The PDK used here is IHP SG13G2 with a modified .lib file: the timing, capacitance and power values were changed, while the .lef, .gds and wire RC files are unchanged. All results below are for the modified .lib, and differ from what the original PDK gives.

<file path="src/rtl/onchip_mem_read_master_if.sv">
// Bus bundle for the on-chip RAM read master: Avalon-MM read side toward the
// memory slave and the valid/ready stream toward the crypto datapath.
interface onchip_mem_read_master_if #(
    parameter int ADDR_W = 11,
    parameter int DATA_W = 32
);
    logic [ADDR_W-1:0]   avm_address;
    logic                avm_chipselect;
    logic                avm_write;
    logic [DATA_W/8-1:0] avm_byteenable;
    logic                avm_clken;
    logic [DATA_W-1:0]   avm_readdata;
    logic [DATA_W-1:0]   src_data;
    logic                src_valid;
    logic                src_last;
    logic                src_ready;

    modport master (
        output avm_address, avm_chipselect, avm_write, avm_byteenable, avm_clken,
        input  avm_readdata,
        output src_data, src_valid, src_last,
        input  src_ready
    );

    modport slave (
        input  avm_address, avm_chipselect, avm_write, avm_byteenable, avm_clken,
        output avm_readdata,
        input  src_data, src_valid, src_last,
        output src_ready
    );
endinterface

</file>
<file path="src/rtl/onchip_mem_read_master.sv">
// Avalon-MM read master: fetches word_count consecutive words from on-chip RAM
// and streams them in address order through a small credit-protected FIFO.
module onchip_mem_read_master #(
    parameter int ADDR_W       = 11,
    parameter int DATA_W       = 32,
    parameter int READ_LATENCY = 1,
    parameter int FIFO_DEPTH   = 4
) (
    input  logic                 clk,
    input  logic                 reset_n,
    input  logic                 start_i,
    input  logic [ADDR_W-1:0]    base_addr_i,
    input  logic [ADDR_W:0]      word_count_i,
    output logic                 busy_o,
    output logic                 done_o,
    onchip_mem_read_master_if.master bus
);
    localparam int PTR_W = (FIFO_DEPTH > 1) ? $clog2(FIFO_DEPTH) : 1;
    localparam int CNT_W = PTR_W + 1;

    localparam logic [CNT_W-1:0]  DEPTH_C   = CNT_W'(FIFO_DEPTH);
    localparam logic [CNT_W-1:0]  CNT_ZERO  = {CNT_W{1'b0}};
    localparam logic [PTR_W-1:0]  PTR_ZERO  = {PTR_W{1'b0}};
    localparam logic [ADDR_W-1:0] ADDR_ONE  = ADDR_W'(1);
    localparam logic [ADDR_W-1:0] ADDR_ZERO = {ADDR_W{1'b0}};
    localparam logic [ADDR_W:0]   WCNT_ONE  = (ADDR_W + 1)'(1);
    localparam logic [ADDR_W:0]   WCNT_ZERO = {(ADDR_W + 1){1'b0}};

    typedef enum logic [1:0] {
        S_IDLE   = 2'd0,
        S_ISSUE  = 2'd1,
        S_DRAIN  = 2'd2,
        S_FINISH = 2'd3
    } state_e;

    state_e                   state_q, state_d;
    logic                     busy_q, busy_d;
    logic                     done_q, done_d;
    logic                     cs_q, cs_d;
    logic [ADDR_W-1:0]        addr_q, addr_d;
    logic [ADDR_W-1:0]        next_addr_q, next_addr_d;
    logic [ADDR_W:0]          rem_q, rem_d;
    logic [ADDR_W:0]          cnt_q, cnt_d;
    logic [ADDR_W:0]          pcnt_q, pcnt_d;
    logic [READ_LATENCY-1:0]  vld_q, vld_d;
    logic [CNT_W-1:0]         occ_q, occ_d;
    logic [CNT_W-1:0]         fcnt_q, fcnt_d;
    logic [PTR_W-1:0]         wr_ptr_q, wr_ptr_d;
    logic [PTR_W-1:0]         rd_ptr_q, rd_ptr_d;
    logic [DATA_W:0]          fifo_q [FIFO_DEPTH];

    logic                     pop_s;
    logic                     push_s;
    logic                     push_last_s;
    logic                     head_last_s;
    logic                     credit_s;
    logic                     issue_s;
    logic                     accept_s;

    // occ_q counts FIFO entries plus reads still in the memory pipeline, so a
    // read is only launched when its data is guaranteed a slot on arrival.
    assign pop_s       = (fcnt_q != CNT_ZERO) & bus.src_ready;
    assign push_s      = vld_q[READ_LATENCY-1];
    assign push_last_s = (pcnt_q == (cnt_q - WCNT_ONE));
    assign head_last_s = fifo_q[rd_ptr_q][DATA_W];
    assign credit_s    = (occ_q < DEPTH_C) | pop_s;
    assign accept_s    = start_i & ~done_q;

    // Command FSM: next state, read issue and address/count bookkeeping.
    always_comb begin
        state_d     = state_q;
        cs_d        = 1'b0;
        issue_s     = 1'b0;
        addr_d      = addr_q;
        next_addr_d = next_addr_q;
        rem_d       = rem_q;
        cnt_d       = cnt_q;
        case (state_q)
            S_IDLE: begin
                if (accept_s) begin
                    cnt_d       = word_count_i;
                    rem_d       = word_count_i;
                    next_addr_d = base_addr_i;
                    if (word_count_i == WCNT_ZERO) begin
                        state_d = S_FINISH;
                    end else begin
                        state_d = S_ISSUE;
                    end
                end else begin
                    state_d = S_IDLE;
                end
            end
            S_ISSUE: begin
                if (credit_s) begin
                    issue_s     = 1'b1;
                    cs_d        = 1'b1;
                    addr_d      = next_addr_q;
                    next_addr_d = next_addr_q + ADDR_ONE;
                    rem_d       = rem_q - WCNT_ONE;
                    if (rem_q == WCNT_ONE) begin
                        state_d = S_DRAIN;
                    end else begin
                        state_d = S_ISSUE;
                    end
                end else begin
                    state_d = S_ISSUE;
                end
            end
            S_DRAIN: begin
                // The last word leaving the FIFO implies every earlier read landed.
                if (pop_s && head_last_s) begin
                    state_d = S_FINISH;
                end else begin
                    state_d = S_DRAIN;
                end
            end
            S_FINISH: begin
                state_d = S_IDLE;
            end
            default: begin
                state_d = S_IDLE;
            end
        endcase
        busy_d = (state_d != S_IDLE);
        done_d = (state_q == S_FINISH);
    end

    // Read-capture pipeline and FIFO pointer/count bookkeeping.
    always_comb begin
        vld_d[0] = cs_q;
        for (int i = 1; i < READ_LATENCY; i++) begin
            vld_d[i] = vld_q[i-1];
        end
        occ_d    = occ_q + CNT_W'(issue_s) - CNT_W'(pop_s);
        fcnt_d   = fcnt_q + CNT_W'(push_s) - CNT_W'(pop_s);
        wr_ptr_d = wr_ptr_q + PTR_W'(push_s);
        rd_ptr_d = rd_ptr_q + PTR_W'(pop_s);
        if ((state_q == S_IDLE) && accept_s) begin
            pcnt_d = WCNT_ZERO;
        end else if (push_s) begin
            pcnt_d = pcnt_q + WCNT_ONE;
        end else begin
            pcnt_d = pcnt_q;
        end
    end

    // State and control registers.
    always_ff @(posedge clk or negedge reset_n) begin
        if (!reset_n) begin
            state_q     <= S_IDLE;
            busy_q      <= 1'b0;
            done_q      <= 1'b0;
            cs_q        <= 1'b0;
            addr_q      <= ADDR_ZERO;
            next_addr_q <= ADDR_ZERO;
            rem_q       <= WCNT_ZERO;
            cnt_q       <= WCNT_ZERO;
            pcnt_q      <= WCNT_ZERO;
            vld_q       <= {READ_LATENCY{1'b0}};
            occ_q       <= CNT_ZERO;
            fcnt_q      <= CNT_ZERO;
            wr_ptr_q    <= PTR_ZERO;
            rd_ptr_q    <= PTR_ZERO;
        end else begin
            state_q     <= state_d;
            busy_q      <= busy_d;
            done_q      <= done_d;
            cs_q        <= cs_d;
            addr_q      <= addr_d;
            next_addr_q <= next_addr_d;
            rem_q       <= rem_d;
            cnt_q       <= cnt_d;
            pcnt_q      <= pcnt_d;
            vld_q       <= vld_d;
            occ_q       <= occ_d;
            fcnt_q      <= fcnt_d;
            wr_ptr_q    <= wr_ptr_d;
            rd_ptr_q    <= rd_ptr_d;
        end
    end

    // FIFO storage; entries are qualified by fcnt_q so no reset is needed.
    always_ff @(posedge clk) begin
        if (push_s) begin
            fifo_q[wr_ptr_q] <= {push_last_s, bus.avm_readdata};
        end
    end

    assign busy_o             = busy_q;
    assign done_o             = done_q;
    assign bus.avm_address    = addr_q;
    assign bus.avm_chipselect = cs_q;
    assign bus.avm_write      = 1'b0;
    assign bus.avm_byteenable = {(DATA_W/8){1'b1}};
    assign bus.avm_clken      = 1'b1;
    assign bus.src_data       = fifo_q[rd_ptr_q][DATA_W-1:0];
    assign bus.src_valid      = (fcnt_q != CNT_ZERO);
    assign bus.src_last       = (fcnt_q != CNT_ZERO) & head_last_s;
endmodule

</file>
<file path="src/flat_wrapper.sv">
// flat-port wrapper written by rule: the top's interface ports become plain ports
module onchip_mem_read_master_flat 
#(
    parameter int ADDR_W       = 11,
    parameter int DATA_W       = 32,
    parameter int READ_LATENCY = 1,
    parameter int FIFO_DEPTH   = 4
)
  (clk, reset_n, start_i, base_addr_i, word_count_i, busy_o, done_o, bus_avm_address, bus_avm_chipselect, bus_avm_write, bus_avm_byteenable, bus_avm_clken, bus_avm_readdata, bus_src_data, bus_src_valid, bus_src_last, bus_src_ready);
  onchip_mem_read_master_if #(.ADDR_W(ADDR_W), .DATA_W(DATA_W)) bus_i ();
  input  logic clk;
  input  logic reset_n;
  input  logic start_i;
  input  logic [ADDR_W-1:0] base_addr_i;
  input  logic [ADDR_W:0] word_count_i;
  output logic busy_o;
  output logic done_o;
  output wire logic [$bits(bus_i.avm_address)-1:0] bus_avm_address;
  output wire logic [$bits(bus_i.avm_chipselect)-1:0] bus_avm_chipselect;
  output wire logic [$bits(bus_i.avm_write)-1:0] bus_avm_write;
  output wire logic [$bits(bus_i.avm_byteenable)-1:0] bus_avm_byteenable;
  output wire logic [$bits(bus_i.avm_clken)-1:0] bus_avm_clken;
  input wire logic [$bits(bus_i.avm_readdata)-1:0] bus_avm_readdata;
  output wire logic [$bits(bus_i.src_data)-1:0] bus_src_data;
  output wire logic [$bits(bus_i.src_valid)-1:0] bus_src_valid;
  output wire logic [$bits(bus_i.src_last)-1:0] bus_src_last;
  input wire logic [$bits(bus_i.src_ready)-1:0] bus_src_ready;
  assign bus_avm_address = bus_i.avm_address;
  assign bus_avm_chipselect = bus_i.avm_chipselect;
  assign bus_avm_write = bus_i.avm_write;
  assign bus_avm_byteenable = bus_i.avm_byteenable;
  assign bus_avm_clken = bus_i.avm_clken;
  assign bus_i.avm_readdata = bus_avm_readdata;
  assign bus_src_data = bus_i.src_data;
  assign bus_src_valid = bus_i.src_valid;
  assign bus_src_last = bus_i.src_last;
  assign bus_i.src_ready = bus_src_ready;
  onchip_mem_read_master #(.ADDR_W(ADDR_W), .DATA_W(DATA_W), .READ_LATENCY(READ_LATENCY), .FIFO_DEPTH(FIFO_DEPTH)) u_core (.clk(clk), .reset_n(reset_n), .start_i(start_i), .base_addr_i(base_addr_i), .word_count_i(word_count_i), .busy_o(busy_o), .done_o(done_o), .bus(bus_i));
endmodule
</file>
<file path="config.mk">
export PLATFORM = ihp-sg13g2
export DESIGN_NAME = onchip_mem_read_master_flat
export DESIGN_NICKNAME = d
export VERILOG_FILES = /design/src/rtl/onchip_mem_read_master_if.sv /design/src/rtl/onchip_mem_read_master.sv /design/src/flat_wrapper.sv
export SDC_FILE = /design/constraint.sdc
export NUM_CORES = 1
export LEC_CHECK = 0
export ABC_AREA = 1
export BUFFER_PORTS_ARGS = -buffer_cell sg13g2_buf_2
export CAP_MARGIN = 20
export CORE_UTILIZATION = 45
export CTS_CLUSTER_DIAMETER = 30
export CTS_CLUSTER_SIZE = 8
export DETAILED_ROUTE_END_ITERATION = 6
export LIB_FILES = /design/modified/sg13g2_stdcell_typ_1p20V_25C.lib
export PLACE_DENSITY = 0.66
export SLEW_MARGIN = 10
export SYNTH_ARGS = -nofsm -noshare
export SYNTH_HDL_FRONTEND = slang
export SYNTH_SLANG_ARGS = --single-unit
</file>
<file path="constraint.sdc">
create_clock -name clk -period 3.03 [get_ports clk]
set_clock_uncertainty 0.2 [all_clocks]
set_input_delay 0 -clock clk [delete_from_list [all_inputs] [get_ports clk]]
set_output_delay 0 -clock clk [all_outputs]
set_load 0.03 [all_outputs]
</file>
<file path="ihp-sg13g2_excerpts/config.mk">
# Some lines of ihp-sg13g2/config.mk
# The design's config.mk overrides what is set with ?=.
export DONT_USE_CELLS += \
sg13g2_lgcp_1 \
sg13g2_sighold \
sg13g2_slgcp_1 \
sg13g2_dfrbp_2
export IO_PLACER_V ?= Metal2
export IO_PLACER_H ?= Metal3
export MIN_ROUTING_LAYER    ?= Metal2
export MAX_ROUTING_LAYER    ?= Metal5
</file>
<file path="ihp-sg13g2_excerpts/tech.lef">
# Some lines of ihp-sg13g2/lef/sg13g2_tech.lef
LAYER Metal1
  TYPE ROUTING ;
  DIRECTION HORIZONTAL ;
  PITCH 0.42 ;
  WIDTH 0.16 ;
END Metal1
LAYER Metal2
  TYPE ROUTING ;
  DIRECTION VERTICAL ;
  PITCH 0.48 ;
  WIDTH 0.20 ;
END Metal2
LAYER Metal3
  TYPE ROUTING ;
  DIRECTION HORIZONTAL ;
  PITCH 0.42 ;
  WIDTH 0.20 ;
END Metal3
LAYER Metal4
  TYPE ROUTING ;
  DIRECTION VERTICAL ;
  PITCH 0.48 ;
  WIDTH 0.20 ;
END Metal4
LAYER Metal5
  TYPE ROUTING ;
  DIRECTION HORIZONTAL ;
  PITCH 0.42 ;
  WIDTH 0.20 ;
END Metal5
# Some lines of ihp-sg13g2/lef/sg13g2_stdcell.lef
SITE CoreSite
  CLASS CORE ;
  SIZE 0.48 BY 3.78 ;
END CoreSite
</file>
<file path="ihp-sg13g2_excerpts/setRC.tcl">
# Some lines of ihp-sg13g2/setRC.tcl
# kohm/um and pF/um, for estimates until the routed wires are extracted.
set_layer_rc -layer Metal2 -resistance 2.53519E-03 -capacitance 1.69121E-04
set_layer_rc -layer Metal3 -resistance 1.54329E-03 -capacitance 1.82832E-04
set_layer_rc -layer Metal4 -resistance 6.31424E-04 -capacitance 1.66454E-04
set_layer_rc -layer Metal5 -resistance 6.84051E-04 -capacitance 8.57431E-05
set_wire_rc -signal -resistance 2.07259E-03 -capacitance 1.73072E-04
set_wire_rc -clock -resistance 2.48603E-03 -capacitance 1.44812E-04
</file>
<file path="ihp-sg13g2_excerpts/modified/cells.lib">
/* modified .lib (not the original values) */
/* An excerpt, not the whole library; the values are the modified ones that the flow read. Cells:
   for some kinds of gate, the type with the most instances after synthesis of the first run. It
   also covers part of the worst setup path after layout of the first run. Some of that path's arcs
   have their delay table, with only the index points near the path's slews and loads. Where several
   tables fit an arc's edges, the slowest sets its delay; tables that set no delay on this path are
   left out. The other tables are samples, cut to their first index points. Other cells, attributes
   and tables are omitted. */
/* /design/modified/sg13g2_stdcell_typ_1p20V_25C.lib (modified) */
library (sg13g2_stdcell_typ_1p20V_25C) {
  delay_model : table_lookup;
  capacitive_load_unit (1,pf);
  leakage_power_unit : "1pW";
  time_unit : "1ns";
  voltage_unit : "1V";
  nom_voltage : 1.2;
  power_lut_template (POWER_7x7ds1) {
    variable_1 : input_transition_time;
    variable_2 : total_output_net_capacitance;
  }
  lu_table_template (TIMING_DELAY_7x7ds1) {
    variable_1 : input_net_transition;
    variable_2 : total_output_net_capacitance;
  }
  power_lut_template (passive_POWER_7x1ds1) {
    variable_1 : input_transition_time;
  }
  cell (sg13g2_a21oi_1) {
    area : 9.072;
    cell_leakage_power : 133.938;
    pin (Y) {
      direction : "output";
      function : "!((A1*A2)+B1)";
      max_capacitance : 0.3;
      internal_power () {
        related_pin : "B1";
        rise_power (POWER_7x7ds1) {
          index_1 ("0.0186, 0.0966");
          index_2 ("0.001, 0.0234, 0.039");
          values ( \
            "0.00213864, 0.00256534, 0.00252598", \
            "0.00208195, 0.00232801, 0.00237381" \
          );
        }
      }
    }
    pin (A1) {
      direction : "input";
      capacitance : 0.00250155;
      rise_capacitance : 0.00247831;
      fall_capacitance : 0.00252479;
    }
    pin (A2) {
      direction : "input";
      capacitance : 0.00253108;
      rise_capacitance : 0.00256953;
      fall_capacitance : 0.00249262;
    }
    pin (B1) {
      direction : "input";
      capacitance : 0.00238898;
      rise_capacitance : 0.0024475;
      fall_capacitance : 0.00233047;
    }
  }
  cell (sg13g2_a22oi_1) {
    area : 10.8486;
    pin (Y) {
      direction : "output";
      function : "!((A1*A2)+(B1*B2))";
      max_capacitance : 0.3;
      timing () {
        related_pin : "A2";
        timing_sense : negative_unate;
        timing_type : combinational;
        when : "(A1 * B1)";
        cell_rise (TIMING_DELAY_7x7ds1) {
          index_1 ("0.0186, 0.0966, 0.174");
          index_2 ("0.001, 0.0234");
          values ( \
            "0.0896314, 0.280568", \
            "0.133498, 0.329888", \
            "0.160959, 0.37129" \
          );
        }
      }
    }
    pin (A1) {
      direction : "input";
      capacitance : 0.002576;
      rise_capacitance : 0.00255687;
      fall_capacitance : 0.00259512;
    }
    pin (A2) {
      direction : "input";
      capacitance : 0.00256942;
      rise_capacitance : 0.00261206;
      fall_capacitance : 0.00252679;
    }
    pin (B1) {
      direction : "input";
      capacitance : 0.00252143;
      rise_capacitance : 0.00263529;
      fall_capacitance : 0.00240758;
    }
    pin (B2) {
      direction : "input";
      capacitance : 0.00250277;
      rise_capacitance : 0.0025554;
      fall_capacitance : 0.00245016;
    }
  }
  cell (sg13g2_and2_1) {
    area : 9.072;
    cell_leakage_power : 181.645;
    pin (X) {
      direction : "output";
      function : "(A*B)";
      max_capacitance : 0.3;
      timing () {
        related_pin : "A";
        timing_sense : positive_unate;
        timing_type : combinational;
        cell_rise (TIMING_DELAY_7x7ds1) {
          index_1 ("0.0186, 0.0966");
          index_2 ("0.001, 0.0234");
          values ( \
            "0.101435, 0.206675", \
            "0.150685, 0.257415" \
          );
        }
      }
    }
    pin (A) {
      direction : "input";
      capacitance : 0.00211032;
      rise_capacitance : 0.00211183;
      fall_capacitance : 0.00210881;
    }
    pin (B) {
      direction : "input";
      capacitance : 0.00210498;
      rise_capacitance : 0.00214928;
      fall_capacitance : 0.00206067;
    }
  }
  cell (sg13g2_buf_1) {
    area : 7.2576;
    cell_leakage_power : 218.428;
    pin (X) {
      direction : "output";
      function : "A";
      max_capacitance : 0.3;
      timing () {
        related_pin : "A";
        timing_sense : positive_unate;
        timing_type : combinational;
        cell_rise (TIMING_DELAY_7x7ds1) {
          index_1 ("0.0966, 0.174, 0.3294, 0.6408");
          index_2 ("0.0234, 0.039");
          values ( \
            "0.229811, 0.297027", \
            "0.263, 0.330088", \
            "0.312164, 0.379126", \
            "0.383472, 0.44986" \
          );
        }
      }
    }
    pin (A) {
      direction : "input";
      capacitance : 0.00190125;
      rise_capacitance : 0.00192589;
      fall_capacitance : 0.0018766;
    }
  }
  cell (sg13g2_dfrbpq_1) {
    area : 48.9888;
    cell_leakage_power : 852.562;
    pin (Q) {
      direction : "output";
      function : "IQ";
      max_capacitance : 0.3;
      timing () {
        related_pin : "CLK";
        timing_sense : non_unate;
        timing_type : rising_edge;
        cell_fall (TIMING_DELAY_7x7ds1) {
          index_1 ("0.0186, 0.0966");
          index_2 ("0.0234, 0.039");
          values ( \
            "0.253033, 0.294915", \
            "0.298692, 0.34074" \
          );
        }
      }
    }
    pin (CLK) {
      direction : "input";
      capacitance : 0.00288047;
      rise_capacitance : 0.00308812;
      fall_capacitance : 0.0026382;
      internal_power () {
        rise_power (passive_POWER_7x1ds1) {
          index_1 ("0.0186, 0.0966, 0.174");
          values ( \
            "0.00916884, 0.00884821, 0.00887013" \
          );
        }
      }
    }
    pin (D) {
      direction : "input";
      capacitance : 0.0014764;
      rise_capacitance : 0.00146591;
      fall_capacitance : 0.00148691;
    }
    pin (RESET_B) {
      direction : "input";
      capacitance : 0.00529013;
      rise_capacitance : 0.00530045;
      fall_capacitance : 0.00528152;
    }
    ff (IQ,IQN) {
      clear : "RESET_B'";
      clocked_on : "CLK";
      next_state : "D";
    }
  }
  cell (sg13g2_inv_1) {
    area : 5.4432;
    cell_leakage_power : 66.7834;
    pin (Y) {
      direction : "output";
      function : "!(A)";
      max_capacitance : 0.3;
      timing () {
        related_pin : "A";
        timing_sense : negative_unate;
        timing_type : combinational;
        cell_rise (TIMING_DELAY_7x7ds1) {
          index_1 ("0.0966, 0.174");
          index_2 ("0.0234, 0.039");
          values ( \
            "0.179604, 0.243002", \
            "0.227052, 0.297844" \
          );
        }
      }
    }
    pin (A) {
      direction : "input";
      capacitance : 0.0030395;
      rise_capacitance : 0.00309435;
      fall_capacitance : 0.00298465;
    }
  }
  cell (sg13g2_mux2_1) {
    area : 18.144;
    cell_leakage_power : 426.166;
    pin (X) {
      direction : "output";
      function : "(!S*A0)+(S*A1)";
      max_capacitance : 0.3;
      timing () {
        related_pin : "A0";
        timing_sense : positive_unate;
        timing_type : combinational;
        cell_rise (TIMING_DELAY_7x7ds1) {
          index_1 ("0.0186, 0.0966, 0.174");
          index_2 ("0.001, 0.0234, 0.039");
          values ( \
            "0.0956479, 0.181146, 0.234887", \
            "0.138643, 0.224544, 0.278402", \
            "0.167901, 0.254883, 0.308914" \
          );
        }
      }
    }
    pin (A0) {
      direction : "input";
      capacitance : 0.00297519;
      rise_capacitance : 0.00302062;
      fall_capacitance : 0.00292975;
    }
    pin (A1) {
      direction : "input";
      capacitance : 0.00308653;
      rise_capacitance : 0.00313178;
      fall_capacitance : 0.00304128;
    }
    pin (S) {
      direction : "input";
      capacitance : 0.00540383;
      rise_capacitance : 0.00545335;
      fall_capacitance : 0.00535431;
    }
  }
  cell (sg13g2_nand2_1) {
    area : 7.2576;
    cell_leakage_power : 108.057;
    pin (Y) {
      direction : "output";
      function : "!(A*B)";
      max_capacitance : 0.3;
      timing () {
        related_pin : "A";
        timing_sense : negative_unate;
        timing_type : combinational;
        cell_fall (TIMING_DELAY_7x7ds1) {
          index_1 ("0.0966, 0.174, 0.3294");
          index_2 ("0.001, 0.0234, 0.039");
          values ( \
            "0.0767502, 0.240119, 0.333757", \
            "0.0953704, 0.291737, 0.391775", \
            "0.120834, 0.372875, 0.490233" \
          );
        }
      }
      internal_power () {
        related_pin : "B";
        rise_power (POWER_7x7ds1) {
          index_1 ("0.0186, 0.0966");
          index_2 ("0.001, 0.0234");
          values ( \
            "0.00136189, 0.00146489", \
            "0.00125538, 0.00136985" \
          );
        }
      }
    }
    pin (A) {
      direction : "input";
      capacitance : 0.0032611;
      rise_capacitance : 0.00330823;
      fall_capacitance : 0.00321397;
    }
    pin (B) {
      direction : "input";
      capacitance : 0.00336528;
      rise_capacitance : 0.00349851;
      fall_capacitance : 0.00323203;
    }
  }
  cell (sg13g2_nor2_1) {
    area : 7.2576;
    cell_leakage_power : 87.0697;
    pin (Y) {
      direction : "output";
      function : "!(A+B)";
      max_capacitance : 0.3;
      timing () {
        related_pin : "A";
        timing_sense : negative_unate;
        timing_type : combinational;
        cell_rise (TIMING_DELAY_7x7ds1) {
          index_1 ("0.0186, 0.0966, 0.174");
          index_2 ("0.001, 0.0234, 0.039");
          values ( \
            "0.0608245, 0.25073, 0.380909", \
            "0.0951354, 0.295858, 0.426475", \
            "0.113779, 0.335234, 0.467518" \
          );
        }
      }
    }
    pin (A) {
      direction : "input";
      capacitance : 0.003588;
      rise_capacitance : 0.00355437;
      fall_capacitance : 0.00362163;
    }
    pin (B) {
      direction : "input";
      capacitance : 0.00344449;
      rise_capacitance : 0.00353147;
      fall_capacitance : 0.0033575;
    }
  }
  cell (sg13g2_o21ai_1) {
    area : 9.072;
    cell_leakage_power : 122.841;
    pin (Y) {
      direction : "output";
      function : "!((A1+A2)*B1)";
      max_capacitance : 0.3;
      timing () {
        related_pin : "A1";
        timing_sense : negative_unate;
        timing_type : combinational;
        cell_rise (TIMING_DELAY_7x7ds1) {
          index_1 ("0.0186, 0.0966, 0.174");
          index_2 ("0.001, 0.0234, 0.039");
          values ( \
            "0.0935781, 0.313078, 0.463378", \
            "0.133488, 0.358445, 0.509141", \
            "0.159438, 0.397271, 0.548519" \
          );
        }
      }
    }
    pin (A1) {
      direction : "input";
      capacitance : 0.00354013;
      rise_capacitance : 0.00363739;
      fall_capacitance : 0.00344287;
    }
    pin (A2) {
      direction : "input";
      capacitance : 0.00350763;
      rise_capacitance : 0.00370392;
      fall_capacitance : 0.00331134;
    }
    pin (B1) {
      direction : "input";
      capacitance : 0.00337011;
      rise_capacitance : 0.0034646;
      fall_capacitance : 0.00327562;
    }
  }
  cell (sg13g2_tiehi) {
    area : 7.2576;
    cell_leakage_power : 116.713;
    pin (L_HI) {
      direction : "output";
      function : "1";
    }
  }
  cell (sg13g2_xnor2_1) {
    area : 14.5152;
    cell_leakage_power : 185.029;
    pin (Y) {
      direction : "output";
      function : "!(A^B)";
      max_capacitance : 0.3;
      timing () {
        related_pin : "A";
        timing_sense : non_unate;
        timing_type : combinational;
        cell_rise (TIMING_DELAY_7x7ds1) {
          index_1 ("0.0186, 0.0966");
          index_2 ("0.001, 0.0234");
          values ( \
            "0.0772425, 0.264709", \
            "0.116352, 0.310388" \
          );
        }
      }
    }
    pin (A) {
      direction : "input";
      capacitance : 0.00550935;
      rise_capacitance : 0.00554188;
      fall_capacitance : 0.00547683;
    }
    pin (B) {
      direction : "input";
      capacitance : 0.00498654;
      rise_capacitance : 0.00500742;
      fall_capacitance : 0.00496567;
    }
  }
}
</file>
(results with the modified .lib)
## Cells and area after synthesis of the first run, for the excerpt's cell types

Cells by type:

| cell type | count | area of all instances (sq um) |
|---|---|---|
| nand2_1 | 212 | 1538.6 |
| dfrbpq_1 | 206 | 10091.7 |
| a21oi_1 | 148 | 1342.7 |
| o21ai_1 | 116 | 1052.4 |
| nor2_1 | 115 | 834.6 |
| inv_1 | 96 | 522.5 |
| buf_1 | 72 | 522.5 |
| a22oi_1 | 43 | 466.5 |
| xnor2_1 | 22 | 319.3 |
| and2_1 | 3 | 27.2 |
| mux2_1 | 2 | 36.3 |
| tiehi | 1 | 7.3 |
| other types (20) | 79 | 912.6 |
| all cells | 1115 | 17674.3 |

## Worst setup path after layout of the first run, arc by arc

Loads are pin plus wire capacitance. Wire resistance can move a delay away from a plain table lookup.

| start of the path | value |
|---|---|
| path type | register to output |
| clock arrival at the launching flip-flop | 0.5996 ns |

Arcs:

| cell type | timing arc | edge in and out | wire delay to the input (ns) | slew at the input (ns) | fanout | load capacitance (pF) | cell delay (ns) | output arrival (ns) |
|---|---|---|---|---|---|---|---|---|
| dfrbpq_1 | CLK to Q | rise to fall | 0.0000 | 0.0320 | 8 | 0.0364 | 0.2954 | 0.8950 |
| inv_1 | A to Y | fall to rise | 0.0004 | 0.1410 | 7 | 0.0351 | 0.2573 | 1.1527 |
| buf_1 | A to X | rise to rise | 0.0004 | 0.2262 | 6 | 0.0313 | 0.3128 | 1.4659 |
| buf_1 | A to X | rise to rise | 0.0010 | 0.2064 | 6 | 0.0257 | 0.2829 | 1.7497 |
| buf_1 | A to X | rise to rise | 0.0003 | 0.1719 | 6 | 0.0262 | 0.2739 | 2.0240 |
| nand2_1 | A to Y | rise to fall | 0.0004 | 0.1748 | 1 | 0.0032 | 0.1151 | 2.1394 |
| a22oi_1 | A2 to Y | fall to rise | 0.0000 | 0.0847 | 1 | 0.0073 | 0.1818 | 2.3213 |
| buf_2 | A to X | rise to rise | 0.0001 | 0.1526 | 1 | 0.0330 | 0.2484 | 2.5697 |

| at the end point | value |
|---|---|
| arrival time | 2.5704 ns |
| required time | 2.8300 ns |
| path slack | 0.2596 ns |

(results with the modified .lib)
==> metrics, run 1 <==
initial antenna violation count=0; Comb pwr share=0.228; IO buf count=106; Well Taps=0; Crit Path Class=reg -> out; Pint=11.4 mW; via count=8600; most used cell, CP=buf_1; crit end category=primary output; total track usage=0.0842; Final setup viols=0; CP arrival=2.57 ns; layout cell share with drive strength beyond 1=0.159; largest net degree at the start of global routing=17; DIE AREA=0.0544 mm2; CTS tree=built; Overall Power=15.5 mW; CTS buffer count=83; IO Count=113; Mapped Area=0.0177 mm2; Fmax=361 MHz; area grow syn2layout=45.0%; pre-CTS WS=0.436 ns; #FFs+latches synth=206; drt first pass iters=4; Initial Utilization=0.455; Final Hold Viols=0; cell at the slowest stage of the critical path=buf_1; gpl congestion=0.525; H-tree depth=4; max-fanout violation count=1; ANT nets after route=0; Max Cap Violations=0; CTS max path bufs=3; ys flop type=dfrbpq_1; postcts setup bufs=0; CP required=2.83 ns; Synth Instances=1115; final max-slew violation count=0; sequential area share after synthesis=0.571; Skew-Pair Late Insertion Delay=0.61 ns; status=finished with violations; clock slew at reported path FFs=0.03 ns; Switching Fraction=0.264; Crit Path Max Fanout=8; Ys Warns=1; crit share post-route=0.914; clk sinks=206; Netlist cell types=32; post-route design area=0.0256 mm2; Max IR drop VDD=8.75 mV; setup TNS=0 ns; Rows=52; Clock Power Share=0.451; vias in the first global route=8538; Flop pwr share=0.321; post-cts hold buffer count=60; failing checks=fanout limit; delay of the slowest critical-path stage=0.31 ns; net load switching power=4.09 mW; placed cell areas=0.0198 mm2; Antenna diodes=0; Core Area=0.0389 mm2; drt initial violations=325; worst-path cell chain=inv_1 -> buf_1 -> buf_1 -> buf_1 -> nand2_1 -> a22oi_1 -> buf_2; cell leakage power=2030 nW; commonest non-fill, non-tap cell in the layout=nand2_1; Die Ht=233 um; post-cts resize count=0; PwrDens=604 mW/mm2; Total Routed Length=34600 um; Via density=5.41; grt total ovfl=0; commonest cells after routing, fill and taps aside=nand2_1 (212), dfrbpq_1 (206), a21oi_1 (148); Avg Cell Area, Syn=15.9 um2; wire per inst=21.7 um; Root Driver=buf_8; first-pass GRT wire length=54900 um; Final min period=2.77 ns; Hold WC Path Type=in -> reg; chip width=233 um; slew at the pin with the worst max-slew slack=0.378 ns; DRC viols=0; RSZ-0062 raised after global routing=no; CP startpoint kind=flop; Slew Limit Headroom=0.849; Setup WS post-layout=0.260 ns; hpwl dp=24400 um; Final #Nets=1595
==> flip-flops by register name, summed over array words and instances (netlist names), 3 cells and up <==
signal / count
u_core.bus.avm_address: 11
u_core.pcnt_q: 12
u_core.fifo_q: 132
u_core.occ_q: 3
u_core.fcnt_q: 3
u_core.cnt_q: 12
u_core.rem_q: 12
u_core.next_addr_q: 11
==> cells in the mapped netlist (all sizes together) (7+ instances only) <==
cell	instances	area, um2
nand2	217	1590
buf	75	601
xnor2	22	319
nor3	10	98.0
dfrbpq	206	10100
inv	96	523
a21oi	153	1420
o21ai	116	1050
nor4	7	76.2
nor2	119	878
nor2b	11	114
a22oi	43	466
nand3	12	109
==> critical path: cells and delay by family (launching register included) <==
family	cells	cell delay [ns]
buf+inv	5	1.37
flops	1	0.30
simple gates	1	0.12
compound gates	1	0.18
==> final cells by class <==
cell class,count,area (um2)
repair buffers,275,2740
inverters,96,523
flip-flops and latches,206,10100
tie cells,138,1000
clock buffers,108,4640
fillers,1823,13200
clock inverters,31,198
multi-input cells,736,6450
==> path summary, 6_finish.rpt <==
| check | slack (ns) | from | endpoint | depth (start not counted) |
|---|---|---|---|---|
| max in group asynchronous | 1.43 | reset_n | u_core.cnt_q[3]$_DFFE_PN0P_ | 5 |
| min reg2reg | 0.10 | u_core.bus.avm_chipselect$_DFF_PN0_ | u_core.push_s$_DFF_PN0_ | 0 |
| min | 0.07 | start_i | u_core.cnt_q[1]$_DFFE_PN0P_ | 5 |
| max reg2reg | 0.39 | u_core.rem_q[0]$_DFFE_PN0P_ | u_core.rem_q[11]$_DFFE_PN0P_ | 13 |
| max | 0.26 | u_core.rd_ptr_q[0]$_DFF_PN0_ | bus_src_data[11] | 7 |
| min in group asynchronous | 0.13 | reset_n | u_core.busy_o$_DFF_PN0_ | 2 |
==> kinds of logic (layout without fill, tap and decap cells) <==
| family | after synthesis | count (layout) | synth area share |
|---|---|---|---|
| DFF | 206 | 206 | 0.571 |
| muxes | 2 | 2 | 0.00205 |
| AOI/OAI and AO/OA | 317 | 317 | 0.170 |
| and+or+nand+nor | 389 | 389 | 0.170 |
| other | 2 | 138 | 0.000821 |
| xor gates and xnor gates | 28 | 28 | 0.0230 |
| buffers and inverters | 171 | 510 | 0.0635 |
==> through the flow <==
stage	util	hold slack, ns	std cells
after floorplan	-	-0.0826	1251
after global placement	0.510	0.0854	1391
after detailed placement	0.510	0.0865	1391
after CTS	0.660	0.0393	1590
after global routing	0.660	0.0587	1590
final	0.660	0.0711	1590
==> power by group through the flow <==
stage | clock [mW] | sequential [mW] | combinational (mW)
2_1_floorplan | 0 | 4.92 | 2.34
3_3_place_gp | 0 | 4.98 | 3.39
3_5_place_dp | 0 | 5.00 | 3.46
4_1_cts | 7.02 | 4.98 | 3.57
5_1_grt | 7.19 | 5.07 | 3.95
6_report | 7.00 | 4.97 | 3.53
==> per-layer routing <==
layer,global-route usage,vias to the layer above,wire (um)
Metal1,-,4602,-
Metal2,0.214,3861,18800
Metal3,0.131,137,15000
Metal4,0,0,774
Metal5,0,-,0
No activity file was read; power rests on OpenSTA's default activity.
==> inputs of run 2 (changes only) <==
- ABC_CLOCK_PERIOD_IN_PS: default -> 3030
- CTS_BUF_LIST: default -> sg13g2_buf_16
(results with the modified .lib)
==> run 2 against run 1 <==
The flow still finishes with violations (fanout limit). Critical path depth stayed put. Sequential power hardly changed. Flip-flop and latch count stayed put. Critical endpoint unchanged. Largest cell class unchanged. Largest power group unchanged. Highest routed layer unchanged.
==> metrics, run 2 (synthesis results as in run 1) <==
Crit Path Class=reg -> out; CP startpoint kind=flop; largest net degree at the start of global routing=17 (unchanged); drt first pass iters=5 (+1); grt total ovfl=0 (unchanged); via count=8561 (-0.45%); commonest cells after routing, fill and taps aside=nand2_1 (212), dfrbpq_1 (206), a21oi_1 (148); status=finished with violations; CP arrival=2.46 ns (-0.11 ns); delay of the slowest critical-path stage=0.32 ns (about the same); PwrDens=599 mW/mm2 (-0.90%); DIE AREA=0.0544 mm2 (unchanged); setup TNS=0 ns (unchanged); vias in the first global route=8523 (-0.18%); Rows=52 (unchanged); most used cell, CP=buf_1; Total Routed Length=34700 um (+0.34%); Initial Utilization=0.455 (unchanged); Well Taps=0 (unchanged); Max IR drop VDD=8.76 mV (about the same); dpl cells=1391 (unchanged); chip width=233 um (unchanged); cells on worst reg2reg path=13 (unchanged); first-pass GRT wire length=55000 um (+0.17%); Antenna diodes=0 (unchanged); Root Driver=buf_16; H-tree depth=4 (unchanged); Final #Nets=1595 (unchanged); slew at the pin with the worst max-slew slack=0.392 ns (+0.0140 ns); initial antenna violation count=0 (unchanged); Final setup viols=0 (unchanged); hpwl dp=24400 um (unchanged); CTS buffer count=83 (unchanged); Slew Limit Headroom=0.844 (-0.00558); Hold WC Path Type=reg -> reg; Hold Path Stages=0 (-5); Final min period=2.66 ns (-0.111 ns); Crit Path Max Fanout=8 (unchanged); Skew-Pair Late Insertion Delay=0.48 ns (-0.13 ns); Fmax=376 MHz (+4.2%); Max Cap Violations=0 (unchanged); Via density=5.38 (-0.45%); failing checks=fanout limit; Die Ht=233 um (unchanged); CP required=2.83 ns (about the same); clk sinks=206 (unchanged); IO buf count=106 (unchanged); worst-path cell chain=inv_1 -> buf_1 -> buf_1 -> buf_1 -> nand2_1 -> a22oi_1 -> buf_2; ANT nets after route=0 (unchanged); CTS tree=built; drt initial violations=365 (+12%); Core Area=0.0389 mm2 (unchanged); commonest non-fill, non-tap cell in the layout=nand2_1; gpl congestion=0.525 (unchanged); fin cells=1590 (unchanged); crit share post-route=0.878 (-0.0366); cell at the slowest stage of the critical path=buf_1; area grow syn2layout=44.4%; max-fanout violation count=1 (unchanged); cell leakage power=2030 nW (about the same); largest reg by FF count=u_core.fifo_q; layout cell share with drive strength beyond 1=0.159 (unchanged); clock slew at reported path FFs=0.03 ns (about the same); total track usage=0.0845 (+0.000389); Fillers=1838 (+0.82%); RSZ-0062 raised after global routing=no; max reg flops=132 (unchanged); IO Count=113 (unchanged); final max-slew violation count=0 (unchanged); DRC viols=0 (unchanged); CTS max path bufs=3 (unchanged); crit end category=primary output; Final Hold Viols=0 (unchanged); wire per inst=21.8 um (+0.34%)
run 2: path summary, 6_finish.rpt:
| kind | slack, ns | startpoint | end |
|---|---|---|---|
| worst min register to register | 0.10 | u_core.bus.avm_chipselect$_DFF_PN0_ | u_core.push_s$_DFF_PN0_ |
| worst max register to register | 0.40 | u_core.rem_q[0]$_DFFE_PN0P_ | u_core.rem_q[11]$_DFFE_PN0P_ |
| worst min-delay path | 0.10 | u_core.bus.avm_chipselect$_DFF_PN0_ | u_core.push_s$_DFF_PN0_ |
| worst max-delay path | 0.37 | u_core.rd_ptr_q[0]$_DFF_PN0_ | bus_src_data[11] |
| min in group asynchronous | 0.25 | reset_n | u_core.busy_o$_DFF_PN0_ |
| max in group asynchronous | 1.31 | reset_n | u_core.cnt_q[3]$_DFFE_PN0P_ |
run 2: area by class of cell:
class                      count  area [um2]  share of cell area
sequential                   206       10100               0.395
multi-input combinational    736        6450               0.253
clock buffer                  97        4400               0.172
timing repair buffer         275        2740               0.107
tie                          138        1000              0.0392
inverter                      96         523              0.0205
clock inverter                42         318              0.0124
run 2: critical path, delay by kind of cell, from the launching register on:
kind            cells  cell delay [ns]
buf+inv             5             1.39
flops               1             0.29
compound gates      1             0.18
simple gates        1             0.12
run 2: what timing repair did:
item                                   CTS  global route
resized for setup                        0             0
setup buffers                            0             0
hold buffers                            60             0
endpoints found under the hold margin  174             0
run 2: stage by stage:
stage	utilization	hold slack (ns)	area, um2	setup WS [ns]	power, mW
after floorplan	-	-0.0826	18700	0.530	7.26
after global placement	0.510	0.0854	19800	0.551	8.37
after detailed placement	0.510	0.0865	19800	0.436	8.45
after CTS	0.657	0.114	25500	0.322	15.3
after global routing	0.657	0.131	25500	0.115	16.0
final	0.657	0.101	25500	0.371	15.3
run 2: per-layer routing:
metal   wire length (um)  global-route usage
Metal2             19000               0.216
Metal3             15000               0.131
Metal4               682                   0
Metal5                 0                   0
run 2: where the power goes:
part | switching [mW] | internal (mW)
clock | 1.40 | 5.38
combinational | 2.24 | 1.29
sequential | 0.487 | 4.49
==> inputs of run 3 (changes only) <==
- ABC_AREA: 1 -> 0
- CORE_UTILIZATION: 45 -> 58
- PLACE_DENSITY: 0.66 -> 0.82
(results with the modified .lib)
==> run 3 against run 2 <==
The flow now finishes without violations. Wire length is 3.1% higher. First-iteration DRC count is 44% higher. Fmax is 1.1% lower. Critical path depth is 1 lower. Final area is 7.1% lower. Cell count is 26% lower. Largest power group is now sequential cells.
==> metrics, run 3 <==
clk sinks=206 (unchanged); sequential area share after synthesis=0.569 (-0.00179); ys flop type=dfrbpq_1; DIE AREA=0.0440 mm2 (-19%); max-fanout violation count=0 (-1); Via density=6.00 (+11%); Die Ht=210 um (-10%); Hold Path Stages=0 (unchanged); Fmax=372 MHz (-1.1%); Ys Warns=1 (unchanged); post-cts resize count=0 (unchanged); Comb pwr share=0.257 (+0.026); Worst setup startpoint=u_core.cnt_q[1]$_DFFE_PN0P_; Total Routed Length=35800 um (+3.1%); largest reg by FF count=u_core.fifo_q; chip width=210 um (-10%); DRC viols=0 (unchanged); Yosys top cell area share=0.569 (-0.00179); setup TNS=0 ns (unchanged); Root Driver=buf_16; IO buf count=106 (unchanged); leading area contributor after synthesis=dfrbpq_1; first-pass GRT wire length=54900 um (-0.21%); Crit Path Max Fanout=8 (unchanged); Initial Utilization=0.598 (+0.144); cells on worst reg2reg path=6 (-7); hold endpoint=u_core.push_s$_DFF_PN0_; Max Cap Violations=0 (unchanged); cell at the slowest stage of the critical path=or4_1; Switching Fraction=0.273 (+0.00269); largest net degree at the start of global routing=9 (-8); Core Area=0.0296 mm2 (-24%); Antenna diodes=0 (unchanged); drt first pass iters=4 (-1); slew at the pin with the worst max-slew slack=0.707 ns (+0.315 ns); commonest non-fill, non-tap cell in the layout=dfrbpq_1; Slew Limit Headroom=0.718 (-0.126); Final Hold Viols=0 (unchanged); final max-slew violation count=0 (unchanged); most frequent cell after synthesis=dfrbpq_1; Clock Power Share=0.359 (-0.084); layout cell share with drive strength beyond 1=0.174 (+0.0148); Skew-Pair Late Insertion Delay=0.43 ns (-0.05 ns); Final min period=2.69 ns (+0.0309 ns); total track usage=0.108 (+0.0232); delay of the slowest critical-path stage=0.62 ns (+0.30 ns); fin cells=1179 (-26%); #FFs+latches synth=206 (unchanged); dpl cells=1018 (-27%); vias in the first global route=7456 (-13%); Flop pwr share=0.384 (+0.059); Reg2Reg Setup Slack=0.34 ns (-0.06 ns); RSZ-0062 raised after global routing=no; wire per inst=30.3 um (+39%); PwrDens=569 mW/mm2 (-4.9%); crit share post-route=0.888 (+0.0102); Synth area leaders=dfrbpq_1 (57%), mux2_1 (15%), mux4_1 (7.1%); IO Count=113 (unchanged); max reg flops=132 (unchanged); CTS buffer count=61 (-27%); CP required=3.05 ns (+0.22 ns); crit end category=flop; initial antenna violation count=0 (unchanged); gpl congestion=0.541 (+2.9%); ANT nets after route=0 (unchanged); CP startpoint kind=flop; post-route design area=0.0237 mm2 (-7.1%); most used cell, CP=nand4_1; hpwl dp=22400 um (-8.5%); net load switching power=3.68 mW (-11%); top post-synthesis cells by count=dfrbpq_1 (206), mux2_1 (144), buf_1 (64); Max IR drop VDD=5.87 mV (-33%); Mapped Area=0.0177 mm2 (+0.31%); commonest cells after routing, fill and taps aside=dfrbpq_1 (206), mux2_1 (144), tiehi (137); grt total ovfl=0 (unchanged); CP arrival=2.71 ns (+0.25 ns); reg2reg start=u_core.cnt_q[1]$_DFFE_PN0P_; worst-path cell chain=or4_1 -> nor4_2 -> nand4_1 -> nand4_1 -> nand4_1 -> o21ai_1; R2R Path End=u_core.fifo_q[0][32]$_DFFE_PP_; Netlist cell types=37 (+16%); Fillers=978 (-47%); CTS max path bufs=3 (unchanged); cell leakage power=1150 nW (-44%); Avg Cell Area, Syn=22.6 um2 (+42%); Final #Nets=1198 (-25%); Pint=9.82 mW (-12%); clock slew at reported path FFs=0.03 ns (about the same); via count=7075 (-17%); hold path start=u_core.bus.avm_chipselect$_DFF_PN0_; Final setup viols=0 (unchanged); drt initial violations=525 (+44%); Hold WC Path Type=reg -> reg; Synth Instances=786 (-30%); CTS tree=built; H-tree depth=3 (-1); status=complete, no violations; Crit Path Class=reg -> reg; placed cell areas=0.0195 mm2 (-1.7%); Rows=45 (-13%); Well Taps=0 (unchanged); area grow syn2layout=33.7%
run 3: cell count changes after synthesis, sizes merged, moves of 30 or more:
cell / before / now
a22oi: 43 / 13
mux2: 2 / 144
mux4: 0 / 33
nor2: 119 / 29
o21ai: 116 / 62
nand2: 217 / 35
a21oi: 153 / 27
inv: 96 / 21
run 3: stage by stage:
step	worst slack [ns]	utilization	hold slack (ns)	power, mW
floorplan	0.722	-	-0.0826	7.49
global placement	0.531	0.658	0.0990	8.33
detailed placement	0.362	0.658	0.0969	8.44
CTS	0.365	0.800	0.126	13.4
global route	0.130	0.800	0.113	14.0
finish	0.340	0.800	0.0884	13.5
run 3: kinds of logic (layout without fill, tap and decap cells):
kind of cell              after synthesis  after routing  share of synthesized area
other                                   2            138                   0.000819
and+or+nand+nor                       162            162                     0.0839
DFF                                   206            206                      0.569
AOI/OAI and AO/OA                     109            109                     0.0587
buffers and inverters                 103            360                     0.0470
xor gates and xnor gates               27             27                     0.0221
muxes                                 177            177                      0.218
run 3: final cells by class:
type                       count  area, um2  area share
sequential                   206      10100       0.426
multi-input combinational    475       6790       0.286
clock buffer                  66       2990       0.126
timing repair buffer         236       2430       0.103
tie                          138       1000      0.0422
clock inverter                37        283      0.0119
inverter                      21        116     0.00490
run 3: power groups by stage:
stage | Sequential (mW) | Combinational (mW) | Clock, mW
6_report | 5.18 | 3.48 | 4.85
2_1_floorplan | 4.90 | 2.58 | 0
4_1_cts | 5.13 | 3.43 | 4.84
5_1_grt | 5.27 | 3.74 | 4.97
3_5_place_dp | 5.13 | 3.31 | 0
3_3_place_gp | 5.09 | 3.24 | 0
run 3: worst max-delay path: cells and delay by family (launching register included):
kind / cells / cell delay, ns
flip-flops: 1 / 0.29
AND/OR/NAND/NOR: 5 / 1.74
AO/OA/AOI/OAI: 1 / 0.25
run 3: worst max-delay path by stage:
stage / depth (start not counted) / slack, ns / end
6_report: 6 / 0.34 / u_core.fifo_q[0][32]$_DFFE_PP_
4_1_cts: 6 / 0.36 / u_core.fifo_q[0][32]$_DFFE_PP_
3_3_place_gp: 6 / 0.53 / u_core.fifo_q[3][32]$_DFFE_PP_
2_1_floorplan: 8 / 0.72 / u_core.fifo_q[0][32]$_DFFE_PP_
3_5_place_dp: 6 / 0.36 / u_core.fifo_q[0][32]$_DFFE_PP_
5_1_grt: 6 / 0.13 / u_core.fifo_q[0][32]$_DFFE_PP_
run 3: layer usage:
| metal | vias to the layer above | global-route usage | wire length [um] |
|---|---|---|---|
| Metal5 | - | 0 | 0 |
| Metal4 | 0 | 0.00200 | 1200 |
| Metal3 | 191 | 0.147 | 13800 |
| Metal2 | 3279 | 0.299 | 20800 |
| Metal1 | 3605 | - | - |
run 3: what timing repair did:
action,CTS,global route
setup endpoints to repair,0,0
endpoints found under the hold margin,177,0
setup buffers,0,0
hold buffers,58,0
